===== config.mk =====
export PLATFORM = asap7
export DESIGN_NAME = uart_mmio_driver
export DESIGN_NICKNAME = d
export VERILOG_FILES = /design/src/rtl/uart_mmio_pkg.sv /design/src/rtl/uart_tx_fifo.sv /design/src/rtl/uart_mmio_driver.sv
export SDC_FILE = /design/constraint.sdc
export NUM_CORES = 1
export LEC_CHECK = 0
export BUFFER_PORTS_ARGS = -buffer_cell BUFx2_ASAP7_75t_R
export CAP_MARGIN = 20
export CORE_MARGIN = 1.2
export CORE_UTILIZATION = 60
export CORNER = WC
export CTS_BUF_LIST = BUFx8_ASAP7_75t_R
export DETAILED_ROUTE_END_ITERATION = 8
export GPL_TIMING_DRIVEN = 0
export PLACE_DENSITY = 0.9
export SLEW_MARGIN = 40
export SYNTH_ARGS = -nofsm -noshare
export SYNTH_HDL_FRONTEND = slang
export SYNTH_HIERARCHICAL = 1
export SYNTH_MINIMUM_KEEP_SIZE = 0
export SYNTH_SLANG_ARGS = --single-unit

===== constraint.sdc =====
# times in ps, capacitances in fF
create_clock -name clk -period 1451 [get_ports clk]
set_input_delay 435.3 -clock clk [delete_from_list [all_inputs] [get_ports clk]]
set_output_delay 435.3 -clock clk [all_outputs]
set_load 5 [all_outputs]

===== src/rtl/uart_mmio_pkg.sv =====
// Shared definitions for the UART MMIO driver: register map, status bits,
// FSM states and the bus-access descriptor each state drives.
package uart_mmio_pkg;

    localparam logic [31:0] OFFSET_BAUD    = 32'd0;
    localparam logic [31:0] OFFSET_GETCHAR = 32'd4;
    localparam logic [31:0] OFFSET_SETCHAR = 32'd8;
    localparam logic [31:0] OFFSET_STATUS  = 32'd12;

    localparam int STATUS_TX_DONE = 0;
    localparam int STATUS_RX_DONE = 1;

    typedef enum logic [2:0] {
        WAIT,
        INIT,
        POLL,
        WR_BAUD,
        RD_CHAR,
        WR_CHAR
    } state_e;

    typedef struct packed {
        logic        enable;
        logic        read;
        logic [31:0] address;
        logic [31:0] store;
    } mmio_access_t;

    // Bus access issued while the FSM sits in a given state; all-zero when idle.
    function automatic mmio_access_t access_for(
        input state_e      state,
        input logic [31:0] base,
        input logic [31:0] reset_baud,
        input logic [31:0] baud,
        input logic [7:0]  tx_head
    );
        mmio_access_t acc;
        acc = '0;
        case (state)
            INIT: begin
                acc.enable  = 1'b1;
                acc.address = base + OFFSET_BAUD;
                acc.store   = reset_baud;
            end
            POLL: begin
                acc.enable  = 1'b1;
                acc.read    = 1'b1;
                acc.address = base + OFFSET_STATUS;
            end
            WR_BAUD: begin
                acc.enable  = 1'b1;
                acc.address = base + OFFSET_BAUD;
                acc.store   = baud;
            end
            RD_CHAR: begin
                acc.enable  = 1'b1;
                acc.read    = 1'b1;
                acc.address = base + OFFSET_GETCHAR;
            end
            WR_CHAR: begin
                acc.enable  = 1'b1;
                acc.address = base + OFFSET_SETCHAR;
                acc.store   = {24'h0, tx_head};
            end
            default: acc = '0;
        endcase
        return acc;
    endfunction

endpackage


===== src/rtl/uart_tx_fifo.sv =====
// Byte FIFO holding characters waiting to be written to the UART.
// Pointers carry one extra wrap bit to tell full from empty.
module uart_tx_fifo #(
    parameter int DEPTH = 4
) (
    input  logic       clk,
    input  logic       rst_n,
    input  logic       push,
    input  logic [7:0] wr_data,
    input  logic       pop,
    output logic [7:0] rd_data,
    output logic       full,
    output logic       empty
);

    localparam int AW = $clog2(DEPTH);
    localparam logic [AW:0] PTR_ONE = 1;

    logic [7:0] mem [DEPTH];
    logic [AW:0] wr_ptr;
    logic [AW:0] rd_ptr;

    assign empty   = (wr_ptr == rd_ptr);
    assign full    = (wr_ptr[AW] != rd_ptr[AW]) && (wr_ptr[AW-1:0] == rd_ptr[AW-1:0]);
    assign rd_data = mem[rd_ptr[AW-1:0]];

    // Storage write; contents are only meaningful between the pointers.
    // NOTE: the data array has no reset -- the pointers alone define which entries are valid.
    always_ff @(posedge clk) begin
        if (push && !full) begin
            mem[wr_ptr[AW-1:0]] <= wr_data;
        end
    end

    // Pointer advance on accepted push/pop.
    always_ff @(posedge clk or negedge rst_n) begin
        if (!rst_n) begin
            wr_ptr <= '0;
            rd_ptr <= '0;
        end else begin
            if (push && !full) begin
                wr_ptr <= wr_ptr + PTR_ONE;
            end
            if (pop && !empty) begin
                rd_ptr <= rd_ptr + PTR_ONE;
            end
        end
    end

endmodule


===== src/rtl/uart_mmio_driver.sv =====
// Drives a memory-mapped UART: programs the baud divisor, polls status,
// fetches received bytes and writes queued bytes, one bus access per cycle.
module uart_mmio_driver
    import uart_mmio_pkg::*;
#(
    parameter logic [31:0] BASE_ADDR  = 32'h0000_0000,
    parameter logic [31:0] RESET_BAUD = 32'd434,
    parameter int          FIFO_DEPTH = 4
) (
    input  logic        clk,
    input  logic        rst_n,
    output logic [31:0] data_address,
    output logic [31:0] data_store,
    input  logic [31:0] data_fetch,
    output logic        data_read,
    output logic        data_enable,
    input  logic [7:0]  tx_byte,
    input  logic        tx_valid,
    output logic        tx_ready,
    output logic [7:0]  rx_byte,
    output logic        rx_valid,
    input  logic        rx_ready,
    input  logic [31:0] baud_div,
    input  logic        baud_load,
    output logic        busy
);

    state_e       state;
    state_e       next_state;
    mmio_access_t access_q;

    logic        tx_free;
    logic        baud_pending;
    logic [31:0] baud_value;
    logic [31:0] next_baud;

    logic [7:0]  fifo_head;
    logic        fifo_full;
    logic        fifo_empty;
    logic        fifo_push;
    logic        fifo_pop;

    // Only the low byte of a fetch matters; status and getchar upper bits are ignored.
    logic unused_fetch_bits;
    assign unused_fetch_bits = ^data_fetch[31:8];

    assign fifo_push = tx_valid && !fifo_full;
    assign fifo_pop  = (state == WR_CHAR);
    assign tx_ready  = !fifo_full;
    assign busy      = (state != POLL) || !fifo_empty || baud_pending;

    // A load arriving on the edge that enters WR_BAUD is the value written.
    assign next_baud = baud_load ? baud_div : baud_value;

    assign data_enable  = access_q.enable;
    assign data_read    = access_q.read;
    assign data_address = access_q.address;
    assign data_store   = access_q.store;

    uart_tx_fifo #(
        .DEPTH(FIFO_DEPTH)
    ) u_tx_fifo (
        .clk    (clk),
        .rst_n  (rst_n),
        .push   (fifo_push),
        .wr_data(tx_byte),
        .pop    (fifo_pop),
        .rd_data(fifo_head),
        .full   (fifo_full),
        .empty  (fifo_empty)
    );

    // Next-state selection; POLL decides from the status word fetched this cycle.
    always_comb begin
        // NOTE: default first so every path assigns next_state and no latch is inferred.
        next_state = state;
        case (state)
            WAIT: next_state = INIT;
            INIT: next_state = POLL;
            POLL: begin
                if (baud_pending) begin
                    next_state = WR_BAUD;
                end else if (data_fetch[STATUS_RX_DONE] && !rx_valid) begin
                    next_state = RD_CHAR;
                end else if (!fifo_empty && (tx_free || data_fetch[STATUS_TX_DONE])) begin
                    next_state = WR_CHAR;
                end else begin
                    next_state = POLL;
                end
            end
            WR_BAUD, RD_CHAR, WR_CHAR: next_state = POLL;
            default: next_state = WAIT;
        endcase
    end

    // FSM state, registered bus access and the flags the states set and clear.
    always_ff @(posedge clk or negedge rst_n) begin
        if (!rst_n) begin
            state        <= WAIT;
            access_q     <= '0;
            tx_free      <= 1'b0;
            baud_pending <= 1'b0;
            baud_value   <= '0;
            rx_valid     <= 1'b0;
            rx_byte      <= 8'h00;
        end else begin
            state <= next_state;
            // NOTE: the access is registered from next_state so the bus pins come straight off flops.
            access_q <= access_for(next_state, BASE_ADDR, RESET_BAUD, next_baud, fifo_head);

            if (baud_load) begin
                baud_pending <= 1'b1;
                baud_value   <= baud_div;
            end else if (state == WR_BAUD) begin
                baud_pending <= 1'b0;
            end

            if (state == INIT) begin
                tx_free <= 1'b1;
            end else if (state == POLL && data_fetch[STATUS_TX_DONE]) begin
                tx_free <= 1'b1;
            end else if (state == WR_CHAR) begin
                tx_free <= 1'b0;
            end

            if (state == RD_CHAR) begin
                rx_byte  <= data_fetch[7:0];
                rx_valid <= 1'b1;
            end else if (rx_valid && rx_ready) begin
                rx_valid <= 1'b0;
            end
        end
    end

endmodule


* Word level (Yosys, flattened, before mapping)
Memory sizes are Yosys's and may differ from the RTL's.
Index checks and enable logic that the tools add are counted.
** Word-level totals
- Input bits :: 77
- Register bits :: 118
- Memories :: 1
- RAM bits :: 32
- Output and inout bits :: 77
- Word-level logic and storage cells :: 68
** Memories
- u_tx_fifo.mem :: words 4, bits a word 8, rd ports 1, clocked after Yosys merged registers in 0, wr ports 1, RTL line uart_tx_fifo.sv:19 : logic [7:0] mem [DEPTH];
** Operators by class
- Eq/ne operators :: 14
- Multiplexer cells :: 18
- Add/sub/neg operators :: 2
- Reductions and logical operators :: 21
** Operators by type and width (count)
- $pmux 32 s3 :: 1
- $mux 32 :: 1
- $eq 3x2->1 const B :: 4
- $eq 3x3->1 const B :: 4
- $pmux 4 s3 :: 1
- $mux 1 :: 11
- $mux 3 :: 3
- $pmux 3 s3 :: 1
- $logic_and 1x1->1 :: 8
- $add 3x1->3 const B :: 2
- $eq 3x1->1 const B :: 2
- $reduce_or 5->1 :: 1
- $reduce_bool 2->1 :: 2
- $reduce_or 4->1 :: 1
- $eq 3x3->1 :: 1
- $logic_not 1->1 :: 3
- $logic_not 3->1 :: 1
- $logic_or 1x1->1 :: 3
- $ne 3x2->1 const B :: 1
- $reduce_bool 3->1 :: 1
- $eq 2x2->1 :: 1
- $reduce_or 2->1 :: 1
- $ne 1x1->1 :: 1

* Logic depth before layout (Yosys ltp)
- Depth in word-level cells :: 10
- Mapped depth :: 12
- Gate-level depth less buffers :: 9

* Modules after synthesis
The synthesis kept the hierarchy.
** Modules (own cells, without submodules)
- uart_mmio_driver :: instances 1, cells each 343, sequential area each 30.705 um2, area an instance 52.473 um2
- uart_tx_fifo :: instances 1, cells each 216, sequential area each 11.606 um2, area an instance 28.489 um2

* Least setup slack after synthesis
No wires, ideal clock.
- Path type :: flip-flop to output port
- Start :: register u_tx_fifo.rd_ptr[1]
- End :: output port tx_ready
- Path buffers :: 2
- Stages on the path, launching flop included :: 7
- Setup slack :: 687.2 ps
- Data arrival time :: 328.5 ps
- Data required time :: 1015.7 ps
- Cell sequence :: DFFASRHQNx1 -> BUFx12f -> XOR2x1 -> OR3x2 -> BUFx4f -> INVx2 -> INVx1
** On the way
- Cells in the longest elaborated chain, start to end :: 3
** Ends and longest elaborated chain
- start, declared :: RTL line uart_tx_fifo.sv:21 : logic [AW:0] rd_ptr;
- start signal, assigned :: RTL line uart_tx_fifo.sv:45 : rd_ptr <= rd_ptr + PTR_ONE;
- $eq 2x2->1 :: RTL line uart_tx_fifo.sv:24 : assign full = (wr_ptr[AW] != rd_ptr[AW]) && (wr_ptr[AW-1:0] == rd_ptr[AW-1:0]);
- $logic_and 1x1->1 :: RTL line uart_tx_fifo.sv:24
- via fifo_full :: RTL line uart_mmio_driver.sv:38 : logic fifo_full;
- $logic_not 1->1 :: RTL line uart_mmio_driver.sv:49 : assign tx_ready = !fifo_full;
- end, declared :: RTL line uart_mmio_driver.sv:19 : output logic tx_ready,
The timed path passes the listed nets, and every way through them passes these cells.

* Worst setup path after layout
Ends and elaborated chain as after synthesis.

==> summary.md <==
Across the run, the number of max-cap violations was 0. The first global-routing pass estimated 2.44 mm of wire. The post-placement worst setup slack was 649 ps; the layout cell share with drive strength beyond 1 was 42.0%.

For the worst clock skew on the final layout, the log shows 5.79 ps. The worst setup path is launched from a flip-flop. The count of buffers inserted at the top-level ports is 98, and the post-route core utilization is 76.9%. The count of pins over their slew limit came out at 0. TritonCTS built the clock tree.

For this run, the leading register cell type out of synthesis is DFFASRHQNx1. STA classifies the critical path endpoint as an output port. Clock-pin slew was measured on the worst setup and hold paths at 22 ps.

After floorplanning, the core was divided into 42 placement rows. After routing the design area is 101 µm². The library cells used most frequently in the layout, excluding fill and tap cells, are 138 x BUFx2, 87 x DFFASRHQNx1, 87 x TIEHIx1. The clock period minus worst slack came out at 900 ps. After detailed placement, the design holds a cell count of 857. Dividing the detail-routed wire length by the instance count gives 1.72 µm. Sorting the synthesized cells by area gives the leading types as DFFASRHQNx1 41%, DFFHQNx1 12%, OA21x2 6.4%. In this run the count of I/O pins placed on the die edge is 154.

Sink count of the clock tree: 119. The tools report the starting utilization of the core area as 61.8%. The detail route stage leaves a number of antenna-violating nets equal to 0.

Data on the critical path arrives at its endpoint at 464 ps. Setup slack on the critical path of the routed design comes to 551 ps. The clock root buffer master is BUFx8.

0 antenna diodes ended up in the layout. The area growth from synthesis to layout is 24.5%. The number of clock buffers added by TritonCTS is 17.

Largest fanout on the critical path: 10. Yosys printed 33 warnings. Detailed placement ended at an HPWL of 1.19 mm. After the last flow step, the layout net total stands at 869.

The critical path in this run is classified as reg -> out. The run finished with clean final reports. For this run the aggregate overflow at the end of global routing stands at 0.

After detailed routing, the number of vias per cell comes to 6.17. Dividing the final minimum period by the clock period gives 62.0%. For this run, the number of standard cells in the final layout without fillers is 889.

Across the VDD grid, the largest voltage drop is 1.53 mV. The number of stages on the worst hold path is 2. The worst slew margin relative to its limit is 62.1%, and the number of global-route vias before repair is 5248. Buffer depth of the longest clock path: 2. At the pin with the least slew margin, the transition time is 121 ps. Power spread over the standard cell area amounts to 3780 nW/µm². The post-synthesis async set-or-reset flop share was 73.1%; the level count of the clock H-tree was 4. The maximum frequency from static timing analysis is 1110 MHz, and the synthesized area per cell is 0.145 µm². The die is 14.0 µm tall. The completed layout was analyzed and its total power is 381 µW.

STA puts the critical path data required time at 1016 ps. Die outline area: 196 µm². For the wire length reported by the detailed router, the log shows 1.53 mm. For this design the static power due to leakage is 1050 nW.

In this run, post-CTS hold repair placed 0 buffers. The cell area after synthesis is 81.0 µm², and the remaining routing DRC violations is 0. Classification of the worst-slack hold path: reg -> reg. The logs give 37 for the largest net degree at the start of global routing and 0 for the number of post-CTS setup repair buffers.

Gates resized during post-CTS repair numbered 0. The share of the synthesized area in the top cell type came out at 40.7%. Horizontal die dimension: 14.0 µm. In this run, the number of DRC markers left after iteration 0 of detailed routing was 112.

The synthesized design contains 119 register bits. The run gives 0 as the number of endpoints with negative hold slack in the final report. In this run, distinct cell masters in the synthesized netlist total 37.

Setup violations remaining at the end of the flow were counted as 0. Summed over all instances, the cell type with the most area after synthesis is DFFASRHQNx1. Synthesis produced 559 cells. Hold timing on the final database bottoms out at a slack of 94.1 ps. The run gives 131 µm² as the area inside the core boundary. Sequential cells were found to cover 52.3% of the synthesized design area. The most common cell after layout, fill and taps aside is BUFx2.

The detailed router placed 5487 vias in this run. For this run, the total global-route usage over all layers was measured as 9.64%. The logs give 4 for the number of search-and-repair iterations in the first detailed-routing pass and 96.3 µm² for the instance area at placement.

For the final routed database, the setup TNS stands at 0 ps. The congestion estimate from routability-driven global placement came to 0.606. Measured in cells, the most critical reg-to-reg path has a length of 11. The clock reaches the later pin of the worst-skew pair after 88 ps. Setup repair after global routing left no endpoint under its margin.
[flip-flops by register name (all words and copies together) (netlist names), 2 cells and up]
signal            flops
state                 3
rx_byte               8
baud_value           32
u_tx_fifo/mem        32
data_store           32
u_tx_fifo/wr_ptr      3
u_tx_fifo/rd_ptr      3
data_address          2
[report_power, final]
| part | total [mW] | switching [mW] | internal, mW | leakage [nW] |
|---|---|---|---|---|
| logic | 0.184 | 0.0961 | 0.0876 | 674 |
| clock network | 0.0689 | 0.0323 | 0.0365 | 79.0 |
| registers | 0.128 | 0.0142 | 0.113 | 302 |
[routing by layer]
layer	GRT usage (%)	vias to the layer above	wire, µm
M6	0	0	0
M7	0	-	0
M5	4.08	0	83
M4	3.02	109	160
M3	20.7	418	791
M2	19.3	2864	498
M1	-	2096	-
[critical path: stages (launching register included)]
cell and delay (ps):
DFFASRHQNx1 104, BUFx12f 41, XOR2x1 40, OR3x2 67, BUFx4f 45, INVx2 17, INVx1 15, BUFx2 42
[worst paths after layout]
| path | to | start | slack (ps) |
|---|---|---|---|
| min | baud_value[30]$_DFF_PN0_ | baud_value[30]$_DFF_PN0_ | 94 |
| max reg2reg | u_tx_fifo/mem[0][5]$_DFFE_PP_ | u_tx_fifo/rd_ptr[0]$_DFFE_PN0P_ | 865 |
| max in group asynchronous | rx_valid$_DFFE_PN0P_ | rst_n | 976 |
| min reg2reg | baud_value[30]$_DFF_PN0_ | baud_value[30]$_DFF_PN0_ | 94 |
| min in group asynchronous | data_store[16]$_DFF_PN0_ | rst_n | 341 |
| max | tx_ready | u_tx_fifo/rd_ptr[1]$_DFFE_PN0P_ | 551 |
[cell families (layout without fill, tap and decap cells)]
group	Yosys count	after routing	share of synthesized area, %
xor+xnor	8	8	1.60
simple gates	144	144	16.5
flops	119	119	52.3
buf+inv	152	284	12.4
other cells	3	117	0.162
compound gates	133	133	17.0
[area by class of cell]
cell class | count | area [µm²]
plain buffers | 64 | 6.11
repair buffers | 100 | 7.86
inverters | 88 | 3.97
tie cells | 117 | 5.12
flip-flops and latches | 119 | 42.3
clock buffers | 18 | 3.15
multi-input cells | 285 | 28.4
well taps | 84 | 2.45
fillers | 597 | 30.2
clock inverters | 14 | 1.43
[synth_stat cells, types with 3 or more instances]
cell and n:
AND2x2 29, AND3x1 7, AND4x1 16, AO21x1 33
AO21x2 16, AO32x1 6, BUFx12f 3, BUFx2 41
BUFx3 9, BUFx6f 9, DFFASRHQNx1 87, DFFHQNx1 32
INVx1 83, INVx2 3, NAND2x1 55, NOR2x1 23
OA211x2 16, OA21x2 51, OA22x2 5, OAI21x1 3
OR2x2 6, XNOR2x2 5
Note: power is estimated with default switching activity, not from simulation.
